===== src/rtl/pipe_pkg.sv =====
// Shared types and per-boundary bundle widths for the core's pipeline-stage registers.
package pipe_pkg;

  typedef enum logic [1:0] {
    EMPTY = 2'd0,
    ONE   = 2'd1,
    FULL  = 2'd2
  } pipe_state_t;

  localparam int unsigned IF_ID_WIDTH  = 32'd64;
  localparam int unsigned ID_EX_WIDTH  = 32'd150;
  localparam int unsigned EX_MEM_WIDTH = 32'd101;
  localparam int unsigned MEM_WB_WIDTH = 32'd71;

  // Number of held entries encoded by a state; unknown encodings report empty.
  function automatic logic [1:0] state_occupancy(input pipe_state_t s);
    logic [1:0] occ;
    case (s)
      EMPTY:   occ = 2'd0;
      ONE:     occ = 2'd1;
      FULL:    occ = 2'd2;
      default: occ = 2'd0;
    endcase
    return occ;
  endfunction

endpackage


===== src/rtl/pipe_stage_reg.sv =====
// Elastic valid/ready pipeline-stage register with flush and optional skid entry.
// A bubble always presents an all-zero payload so it decodes as a NOP bundle.
module pipe_stage_reg
  import pipe_pkg::*;
#(
  parameter int unsigned WIDTH = 32'd32,
  parameter bit          SKID  = 1'b1
) (
  input  logic             clk,
  input  logic             reset,
  input  logic             flush,
  input  logic             in_valid,
  output logic             in_ready,
  input  logic [WIDTH-1:0] in_data,
  output logic             out_valid,
  input  logic             out_ready,
  output logic [WIDTH-1:0] out_data,
  output logic [1:0]       occupancy
);

  localparam logic [WIDTH-1:0] ZERO_D = {WIDTH{1'b0}};

  pipe_state_t      state_r;
  pipe_state_t      state_s;
  logic [WIDTH-1:0] main_d_r;
  logic [WIDTH-1:0] main_d_s;
  logic [WIDTH-1:0] skid_d_r;
  logic [WIDTH-1:0] skid_d_s;
  logic             main_v_r;
  logic             skid_v_r;
  logic [1:0]       occ_r;
  logic             in_ready_s;
  logic             in_fire_s;
  logic             out_fire_s;

  // With a skid entry in_ready is a flop output; without it, a full stage
  // can only accept when the downstream is draining in the same cycle.
  generate
    if (SKID) begin : g_skid
      assign in_ready_s = ~skid_v_r;
    end else begin : g_noskid
      assign in_ready_s = ~main_v_r | out_ready;
    end
  endgenerate

  assign in_fire_s  = in_valid & in_ready_s;
  assign out_fire_s = main_v_r & out_ready;

  assign in_ready  = in_ready_s;
  assign out_valid = main_v_r;
  assign out_data  = main_d_r;
  assign occupancy = occ_r;

  // Next-state and next-payload selection; flush overrides every transfer.
  always_comb begin
    state_s  = state_r;
    main_d_s = main_d_r;
    skid_d_s = skid_d_r;
    if (flush) begin
      state_s  = EMPTY;
      main_d_s = ZERO_D;
      skid_d_s = ZERO_D;
    end else begin
      case (state_r)
        EMPTY: begin
          if (in_fire_s) begin
            state_s  = ONE;
            main_d_s = in_data;
          end else begin
            state_s  = EMPTY;
          end
        end
        ONE: begin
          if (in_fire_s && out_fire_s) begin
            state_s  = ONE;
            main_d_s = in_data;
          end else if (in_fire_s) begin
            if (SKID) begin
              state_s  = FULL;
              skid_d_s = in_data;
            end else begin
              // Not reachable without a skid entry; replacing main keeps it safe.
              state_s  = ONE;
              main_d_s = in_data;
            end
          end else if (out_fire_s) begin
            state_s  = EMPTY;
            main_d_s = ZERO_D;
          end else begin
            state_s  = ONE;
          end
        end
        FULL: begin
          if (out_fire_s) begin
            state_s  = ONE;
            main_d_s = skid_d_r;
          end else begin
            state_s  = FULL;
          end
        end
        default: begin
          state_s  = EMPTY;
          main_d_s = ZERO_D;
          skid_d_s = ZERO_D;
        end
      endcase
    end
  end

  // State, payload and registered status flags; reset clears everything at once.
  always_ff @(posedge clk or negedge reset) begin
    if (!reset) begin
      state_r  <= EMPTY;
      main_d_r <= ZERO_D;
      skid_d_r <= ZERO_D;
      main_v_r <= 1'b0;
      skid_v_r <= 1'b0;
      occ_r    <= 2'd0;
    end else begin
      state_r  <= state_s;
      main_d_r <= main_d_s;
      skid_d_r <= skid_d_s;
      main_v_r <= (state_s != EMPTY);
      skid_v_r <= (state_s == FULL);
      occ_r    <= state_occupancy(state_s);
    end
  end

endmodule


===== config.mk =====
export PLATFORM = ihp-sg13g2
export DESIGN_NAME = pipe_stage_reg
export DESIGN_NICKNAME = d
export VERILOG_FILES = /design/src/rtl/pipe_pkg.sv /design/src/rtl/pipe_stage_reg.sv
export SDC_FILE = /design/constraint.sdc
export NUM_CORES = 1
export LEC_CHECK = 0
export ABC_AREA = 1
export CAP_MARGIN = 20
export CORE_MARGIN = 25
export CORE_UTILIZATION = 62
export CTS_BUF_LIST = sg13g2_buf_8
export CTS_CLUSTER_DIAMETER = 200
export DETAILED_ROUTE_END_ITERATION = 7
export DONT_BUFFER_PORTS = 1
export PLACE_DENSITY_LB_ADDON = 0.15
export SYNTH_ARGS = -nofsm -noshare
export SYNTH_HDL_FRONTEND = slang
export SYNTH_SLANG_ARGS = --single-unit

===== constraint.sdc =====
create_clock -name clk -period 2.3 [get_ports clk]
set_input_delay 0 -clock clk [delete_from_list [all_inputs] [get_ports clk]]
set_output_delay 0 -clock clk [all_outputs]
set_load 0.03 [all_outputs]

# Word level (Yosys, flattened, before mapping)
# Cells that the tools add are included.
[totals] register_bits=70 input_bits=37 out_inout_bits=36 word_cells=44
[classes] n_eq_ne=11 mux=18 n_bitwise=3 n_reduce_logical=6
[op_table] op="2-to-1 mux 32 bit" count=8
[op_table] op="case mux 32 bit (3 select lines)" count=1
[op_table] op="case mux 32 bit (2 select lines)" count=1
[op_table] op="inequality test 3 bit, second input constant" count=4
[op_table] op="2-to-1 mux 2 bit" count=4
[op_table] op="inequality test 4 bit, second input constant" count=2
[op_table] op="case mux 2 bit (3 select lines)" count=1
[op_table] op="equality test 2 x 1 -> 1 bit, second input constant" count=2
[op_table] op="equality test 2 bit, second input constant" count=2
[op_table] op="case mux 2 bit (2 select lines)" count=1
[op_table] op="AND reduction 4 bit" count=1
[op_table] op="AND reduction 3 bit" count=1
[op_table] op="AND 1 bit" count=2
[op_table] op="logical NOT 2 bit" count=1
[op_table] op="2-to-1 mux 1 bit" count=2
[op_table] op="inequality test 2 x 1 -> 1 bit, second input constant" count=1
[op_table] op="nonzero test 2 bit" count=1
[op_table] op="OR reduction 2 bit" count=1
[op_table] op="logical AND 1 bit" count=1
[op_table] op="inverter 1 bit" count=1

# Depth between registers and ports, before layout
# Gate-level depths: netlist of the first run.
[logic_depth] ltp_word=8 depth_mapped=10 depth_no_buf=8

# Worst setup path before layout of the first run
# No wires, ideal clock.
[synth_path] path_type="flip-flop to flip-flop" from="reg main_v_r (netlist: out_valid)" to="reg main_d_r[21] (netlist: out_data[21])" t_arrival_ns=0.957 path_slack_ns=1.226 path_stages_with_launch=8 period_less_slack_ns=1.074 cell_sequence="dfrbpq_1 nand2_1 nand2_1 o21ai_1 nor3_2 buf_8 nand2_2 nand2_2"
[synth_via] elab_chain_len=5
[synth_lines] item="start, declared" line="pipe_stage_reg.sv:29" rtl="logic main_v_r;"
[synth_lines] item="start signal, assigned" line="pipe_stage_reg.sv:123" rtl="main_v_r <= (state_s != EMPTY);"
[synth_lines] item="AND 1 bit (*)" line="pipe_stage_reg.sv:47" rtl="assign out_fire_s = main_v_r & out_ready;"
[synth_lines] item="logical AND 1 bit" line="pipe_stage_reg.sv:74" rtl="if (in_fire_s && out_fire_s) begin"
[synth_lines] item="2-to-1 mux 32 bit" line="pipe_stage_reg.sv:74"
[synth_lines] item="case mux 32 bit (3 select lines)" line="pipe_stage_reg.sv:64" rtl="case (state_r)"
[synth_lines] item="2-to-1 mux 32 bit" line="pipe_stage_reg.sv:59" rtl="if (flush) begin"
[synth_lines] item="end signal, assigned" line="pipe_stage_reg.sv:121" rtl="main_d_r <= main_d_s;"
[synth_lines] item="end, declared" line="pipe_stage_reg.sv:25" rtl="logic [WIDTH-1:0] main_d_r;"
# Mark *: on every way between the ends. The rest lies on a longest branch, timed or not.
# A chain may end at the register's enable or synchronous reset.

==> results.rst, run 1 <==
.. list-table::
   :header-rows: 1

   * - Metric
     - Value
   * - Setup Skew
     - approximately 4.7 ps
   * - Effective utilization at floorplan
     - 64.0%
   * - Register bit total from synthesis
     - between 60 and 70
   * - Seq/Total Area, Yosys
     - a little over half
   * - Wirelength, routed
     - around 12000 microns
   * - Number of placed cells counting well taps
     - 420
   * - Vias in the first global route
     - between 2000 and 3000
   * - Sw Ratio
     - a little over a fifth
   * - Number of cells on the worst reg-to-reg path
     - 10
   * - Worst-case vdd ir drop
     - approximately 3.4 mV
   * - Hold WC Path Type
     - primary input to register
   * - Tap cells
     - 0
   * - Minimum clock period after layout
     - 1570 ps
   * - Detailed router's first-iteration violation count
     - 250
   * - GRT Util Overall
     - approximately 7.8%
   * - Number of clock sinks
     - between 60 and 70
   * - Maximum buffer depth of the clock tree
     - 2
   * - Switching pwr
     - 0.000638 W
   * - Final estimated routing congestion in global placement
     - between 0.4 and 0.5
   * - Post-DP HPWL
     - between 8000 and 9000 microns
   * - Total power per unit cell area
     - 413 nW/um^2
   * - TritonCTS Buffers
     - 17
   * - Most common library cell in the layout ignoring fill and taps
     - nand2_1
   * - Pins Over Slew Limit
     - 0
   * - Clock share of power
     - between 20% and 30%
   * - Start of the worst register-to-register path
     - occupancy[0]$_DFF_PN0_
   * - Start point of the worst min-delay path
     - in_data[23]
   * - Number of iterations in the first detailed-routing pass
     - 4
   * - Total number of vias
     - ~2900
   * - Total setup violations reported at the end of the flow
     - 0
   * - # Max-Cap Violations
     - 0
   * - Total leakage power
     - roughly 210 nW
   * - Total negative slack for setup checks
     - 0 ps
   * - CTS clk-pin slew, worst paths
     - approximately 30 ps
   * - IO Count
     - 73
   * - Die area
     - ~23000 sq um
   * - Layout area overhead
     - 16.0%
   * - Arrival time at the worst endpoint
     - roughly 1700 ps
   * - TritonCTS clock tree
     - done
   * - Critical path required time
     - around 2400 ps
   * - Least-Margin Pin Slew
     - ~340 ps
   * - Avg Vias per Cell
     - slightly below 6
   * - Area of all placed cells without fillers
     - about 7300 sq um
   * - Hold-fix buffer count after cts
     - 38
   * - Endpoint of the worst hold path
     - skid_d_r[23]$_DFFE_PN0P_
   * - Post-synthesis instance area
     - about 6300 sq um
   * - Peak Freq
     - 637 MHz
   * - Insertion delay to the later sink of the worst-skew pair
     - ~230 ps
   * - Pin count of the biggest net entering global routing
     - 68
   * - Number of antenna violations at the first check in global routing
     - 0
   * - Post-detailed-placement cell area
     - 6160 sq um
   * - Rows
     - 26
   * - Final hold vios
     - 0
   * - Fin worst setup slack
     - 730 ps
   * - Net total in the final layout
     - between 500 and 600
   * - Combinational fraction of design power
     - about a tenth
   * - Global-route wire length before repair
     - 19400 microns
   * - Part of the power in registers
     - approximately 60%
   * - Layout cell share with drive strength beyond 1
     - 10.0%
   * - Total number of H-tree levels
     - 4
   * - Net Count, Synth
     - roughly 450
   * - Count of input and output buffers
     - 0
   * - Placeable core area
     - between 9000 and 10000 sq um
   * - Overflow left after global routing
     - 0
   * - Die outline height
     - around 150 microns
   * - Endpoint of the worst-slack reg-to-reg timing path
     - out_data[30]$_DFFE_PN0P_
   * - Cell variety after synth
     - 21
   * - Final worst hold slack
     - roughly 16 ps
   * - Critical Path Sink Type
     - register
   * - Non-filler cells in the finished layout
     - 498
   * - Tightest slew margin relative to the limit
     - between 80 and 90%
   * - Failing checks
     - fanout limit
   * - Run status
     - finished, violations left
   * - Worst setup path class
     - register to register
   * - Average detailed-routed wire length per instance
     - 25.1 microns
   * - Diodes inserted
     - 0
   * - Type of element launching the critical path
     - register
   * - Largest cells by area after synthesis
     - dfrbpq_1 52%, nand2_1 14%, o21ai_1 9.3%, nand3_1 4.6%, nand2_2 4.3%
   * - Peak fanout along the critical path
     - 8
   * - RSZ-0062 raised after global routing
     - false
   * - Die X-Extent
     - between 150 and 200 microns
   * - Setup slack at placement
     - 776 ps
   * - Count of instances resized after the clock tree is built
     - 0
   * - Final period util
     - 68.3%
   * - Max-fanout violation count
     - 1
   * - Yosys top cell area share
     - between 50% and 60%
   * - Gate count of the mapped netlist
     - 416
   * - Drc violations
     - 0
   * - R2r setup slk
     - approximately 730 ps
   * - Cell type with the highest aggregate area in the netlist
     - dfrbpq_1
   * - Most used cells in the layout excluding fill and tap cells
     - 120 x nand2_1, 67 x dfrbpq_1, 65 x o21ai_1, 49 x inv_1, 40 x buf_1
   * - Number of nets with antenna violations after routing
     - 0
   * - Cell at the root of the clock tree
     - buf_8
   * - Internal power of the cells
     - about 0.0024 W
   * - Total setup buffers inserted after CTS
     - 0
   * - Yosys warnings
     - 1
   * - Hold Path Cell Cnt
     - 3
   * - Average instance area after synthesis
     - between 15 and 20 sq um
## through the flow
stage	utilization (%)	power (W)
global placement	62.4	0.00207
detailed placement	62.4	0.00208
CTS	73.5	0.00304
floorplan	-	0.00204
global route	74.3	0.00313
finish	74.3	0.00302
## state kept, by name (all words and copies together) (netlist names)
name,cells
out_data,32
occupancy,2
out_valid,1
skid_d_r,32
## critical path: stages, from the launching register on
cell and delay [ps]:
dfrbpq_1 330, inv_2 100, nor2_2 110, nand2_1 70, o21ai_1 70, nand2_1 70, nand2b_1 140, buf_1 190
buf_1 200, nand2_1 100, nand2_1 60
## power by group through the flow
stage	Sequential (W)	Clock [W]	Combinational, W
3_3_place_gp	0.00183	0	0.000238
3_5_place_dp	0.00183	0	0.000248
5_1_grt	0.00182	0.000957	0.000352
2_1_floorplan	0.00181	0	0.000231
6_report	0.00181	0.000897	0.000312
4_1_cts	0.00182	0.000907	0.000305
## cells by family (layout without fill, tap and decap cells)
logic type	Yosys count	in the layout	share of synthesized area, %
DFF	67	67	52.0
buffers and inverters	65	147	9.63
AOI/OAI and AO/OA	66	66	9.49
and+or+nand+nor	218	218	28.9
## how the worst max path moves through the flow
stage / startpoint / end / slack [ps] / cells after the start
finish: occupancy[0]$_DFF_PN0_ / out_data[30]$_DFFE_PN0P_ / 730 / 10
global route: occupancy[0]$_DFF_PN0_ / out_data[30]$_DFFE_PN0P_ / 520 / 10
CTS: reset / out_data[22]$_DFFE_PN0P_ / 390 / 1
detailed placement: occupancy[0]$_DFF_PN0_ / out_data[6]$_DFFE_PN0P_ / 780 / 10
global placement: occupancy[0]$_DFF_PN0_ / out_data[6]$_DFFE_PN0P_ / 810 / 10
floorplan: out_valid$_DFF_PN0_ / out_data[21]$_DFFE_PN0P_ / 1230 / 7
## area by class of cell
cell class / count / area, sq um
Inverter: 38 / 221
Sequential cell: 67 / 3280
Multi-Input combinational cell: 284 / 2420
Clock inverter: 13 / 70.8
Timing Repair Buffer: 79 / 925
Fill cell: 450 / 2540
Clock buffer: 17 / 401
## routing by layer
| metal | global-route usage [%] | up-vias | part of all wire (%) | routed length [microns] |
|---|---|---|---|---|
| Metal1 | - | 1522 | - | - |
| Metal4 | 0.103 | 0 | 2.6 | 327 |
| Metal3 | 11.6 | 61 | 45 | 5570 |
| Metal2 | 20.5 | 1300 | 53 | 6590 |
| Metal5 | 0 | - | 0 | 0 |
## cells in the mapped netlist, drive strengths merged
master	n
inv	38
a21oi	1
nor2b	29
dfrbpq	67
o21ai	65
nor2	7
nand3	32
nor3	3
nand2	145
buf	27
nand3b	1
nand2b	1
Power figures use the tool's default switching activity.
==> inputs of run 2 (changes only) <==
- CORE_UTILIZATION: 62 -> 57
- clock period: 2.3 -> 1.35 ns (I/O delays scaled with it)
==> run 2 against run 1 <==
  * Core utilization down 4.7 points
  * Combinational power up 80%
  * Clock power up 69%
  * The run still ends with fanout limit unresolved
  * Non-clock buffer count up 3
  * Highest routed layer is now Metal5
  * Final cell count up 0.60%
==> results.rst, run 2 (synthesized netlist as in run 1, its figures left out) <==
.. list-table::
   :header-rows: 1

   * - Metric
     - Value
   * - Cells along the critical path
     - inv_2 -> nor2_2 -> nand2_1 -> o21ai_1 -> nand2_1 -> nand2b_1 -> buf_1 -> nand2_1 -> nand2_2
   * - Type of element launching the critical path
     - register
   * - Layout area overhead
     - 17.8%
   * - Pins Over Slew Limit
     - 0 (unchanged)
   * - Final estimated routing congestion in global placement
     - 0.510 (+4.0%)
   * - GRT Util Overall
     - 7.24% (-0.54 points)
   * - Diodes inserted
     - 0 (unchanged)
   * - Most used cells in the layout excluding fill and tap cells
     - 120 x nand2_1, 66 x dfrbpq_1, 65 x o21ai_1, 49 x inv_1, 39 x dlygate4sd3_1
   * - Total setup violations reported at the end of the flow
     - 0 (unchanged)
   * - Minimum clock period after layout
     - 1220 ps (-345 ps)
   * - Critical Path Sink Type
     - register
   * - Worst setup path class
     - register to register
   * - Post-DP HPWL
     - 8780 microns (+0.85%)
   * - Arrival time at the worst endpoint
     - 1330 ps (-350 ps)
   * - Number of nets with antenna violations after routing
     - 0 (unchanged)
   * - Post-detailed-placement cell area
     - 6280 sq um (+1.9%)
   * - Area of all placed cells without fillers
     - 7430 sq um (+1.5%)
   * - Cell at the root of the clock tree
     - buf_8
   * - TritonCTS Buffers
     - 17 (unchanged)
   * - Count of input and output buffers
     - 0 (unchanged)
   * - RSZ-0062 raised after global routing
     - false
   * - Most common cell on crit path
     - nand2_1
   * - Number of iterations in the first detailed-routing pass
     - 4 (unchanged)
   * - Least-Margin Pin Slew
     - 273 ps (-64.8 ps)
   * - Tap cells
     - 0 (unchanged)
   * - Layout cell share with drive strength beyond 1
     - 13.0% (+2.9 points)
   * - Detailed router's first-iteration violation count
     - 204 (-18%)
   * - Drc violations
     - 0 (unchanged)
   * - Number of antenna violations at the first check in global routing
     - 0 (unchanged)
   * - Total negative slack for setup checks
     - 0 ps (unchanged)
   * - Die X-Extent
     - 155 microns (+2.9%)
   * - Avg Vias per Cell
     - 5.80 (+0.19%)
   * - Die outline height
     - 155 microns (+2.9%)
   * - CTS clk-pin slew, worst paths
     - 30 ps (about the same)
   * - Pin count of the biggest net entering global routing
     - 68 (unchanged)
   * - Total setup buffers inserted after CTS
     - 0 (unchanged)
   * - Peak fanout along the critical path
     - 8 (unchanged)
   * - Overflow left after global routing
     - 0 (unchanged)
   * - Max-fanout violation count
     - 2 (+1)
   * - Critical path required time
     - 1460 ps (-950 ps)
   * - Effective utilization at floorplan
     - 59.1% (-4.9 points)
   * - IO Count
     - 73 (unchanged)
   * - Total number of vias
     - 2906 (+0.80%)
   * - Tightest slew margin relative to the limit
     - 89.1% (+2.6 points)
   * - Total leakage power
     - 252 nW (+22%)
   * - Fin worst setup slack
     - 125 ps (-605 ps)
   * - Setup Skew
     - 3.32 ps (-1.33 ps)
   * - Final period util
     - 90.7% (+22 points)
   * - Critical path's slowest cell
     - dfrbpq_1
   * - Total number of H-tree levels
     - 4 (unchanged)
   * - Die area
     - 24100 sq um (+5.8%)
   * - Average detailed-routed wire length per instance
     - 24.5 microns (-2.4%)
   * - Final hold vios
     - 0 (unchanged)
   * - Setup slack at placement
     - 86.3 ps (-690 ps)
   * - Insertion delay to the later sink of the worst-skew pair
     - 220 ps (about the same)
   * - Peak Freq
     - 816 MHz (+28%)
   * - # Max-Cap Violations
     - 0 (unchanged)
   * - Most common library cell in the layout ignoring fill and taps
     - nand2_1
   * - Placeable core area
     - 10700 sq um (+8.3%)
   * - Run status
     - finished, violations left
   * - Worst stage delay on the critical path
     - 230 ps (-100 ps)
   * - Net total in the final layout
     - 527 (+0.57%)
   * - Global-route wire length before repair
     - 19500 microns (+0.41%)
   * - Vias in the first global route
     - 2941 (-0.68%)
   * - Wirelength, routed
     - 12300 microns (-1.8%)
   * - Maximum buffer depth of the clock tree
     - 2 (unchanged)
   * - TritonCTS clock tree
     - done
   * - Number of clock sinks
     - 67 (unchanged)
   * - Hold WC Path Type
     - primary input to register
   * - Rows
     - 27 (+3.8%)
   * - Worst-case vdd ir drop
     - 7.14 mV (+110%)
   * - Failing checks
     - fanout limit
   * - Total power per unit cell area
     - 695 nW/um^2 (+68%)
==> run 2: changes by cell type in the layout (fill, tap and decap cells not counted) <==
| cell | before | now |
|---|---|---|
| buf_1 | 40 | 28 |
| buf_16 | 0 | 1 |
| buf_2 | 0 | 10 |
| buf_4 | 1 | 4 |
| dfrbpq_1 | 67 | 66 |
| dfrbpq_2 | 0 | 1 |
| dlygate4sd3_1 | 38 | 39 |
==> run 2: through the flow <==
stage / power (W) / hold WS [ps] / util (%) / instances
after floorplan: 0.00348 / 97.0 / - / 416
after global placement: 0.00356 / 123 / 58.8 / 431
after detailed placement: 0.00357 / 128 / 58.8 / 431
after CTS: 0.00516 / -111 / 69.0 / 499
after global routing: 0.00537 / 47.5 / 69.6 / 501
final: 0.00516 / 15.7 / 69.6 / 501
==> run 2: per-layer routing <==
| layer | wire [microns] | track usage (%) | part of all wire (%) | vias to the layer above |
|---|---|---|---|---|
| Metal5 | 4 | 0 | 0.033 | - |
| Metal3 | 5530 | 11.2 | 45 | 53 |
| Metal1 | - | - | - | 1520 |
| Metal2 | 6490 | 18.6 | 53 | 1331 |
| Metal4 | 236 | 0 | 1.9 | 2 |
==> run 2: layout make-up <==
class / count / area (sq um)
Clock buffer: 17 / 401
Clock inverter: 13 / 70.8
Fill cell: 514 / 3250
Inverter: 38 / 221
Multi-Input combinational cell: 284 / 2420
Sequential cell: 67 / 3280
Timing Repair Buffer: 82 / 1030
==> run 2: worst paths after layout <==
check / from / slack, ps / endpoint / depth (start not counted)
min in group asynchronous: reset / 470 / skid_d_r[17]$_DFFE_PN0P_ / 2
setup / recovery: occupancy[0]$_DFF_PN0_ / 130 / out_data[14]$_DFFE_PN0P_ / 9
setup reg to reg: occupancy[0]$_DFF_PN0_ / 130 / out_data[14]$_DFFE_PN0P_ / 9
hold / removal: in_data[4] / 20 / out_data[4]$_DFFE_PN0P_ / 4
hold reg to reg: skid_d_r[4]$_DFFE_PN0P_ / 300 / skid_d_r[4]$_DFFE_PN0P_ / 2
max in group asynchronous: reset / 820 / out_data[25]$_DFFE_PN0P_ / 2
==> run 2: critical path, delay by kind of cell (launching register included) <==
kind,cells,cell delay [ps]
simple gates,6,530
buf+inv,2,270
flops,1,230
compound gates,1,80
==> run 2: power breakdown <==
group	internal (W)	switching [W]	total (W)
logic	0.000222	0.000339	0.000561
registers	0.00292	0.000167	0.00309
clock network	0.000943	0.000575	0.00152
total	0.00408	0.00108	0.00516
==> run 2: timing repair <==
item	4_1_cts	5_1_grt
gates resized for setup	0	1
hold buffers	38	2
hold endpoints to repair	105	67
setup endpoints to repair	0	30
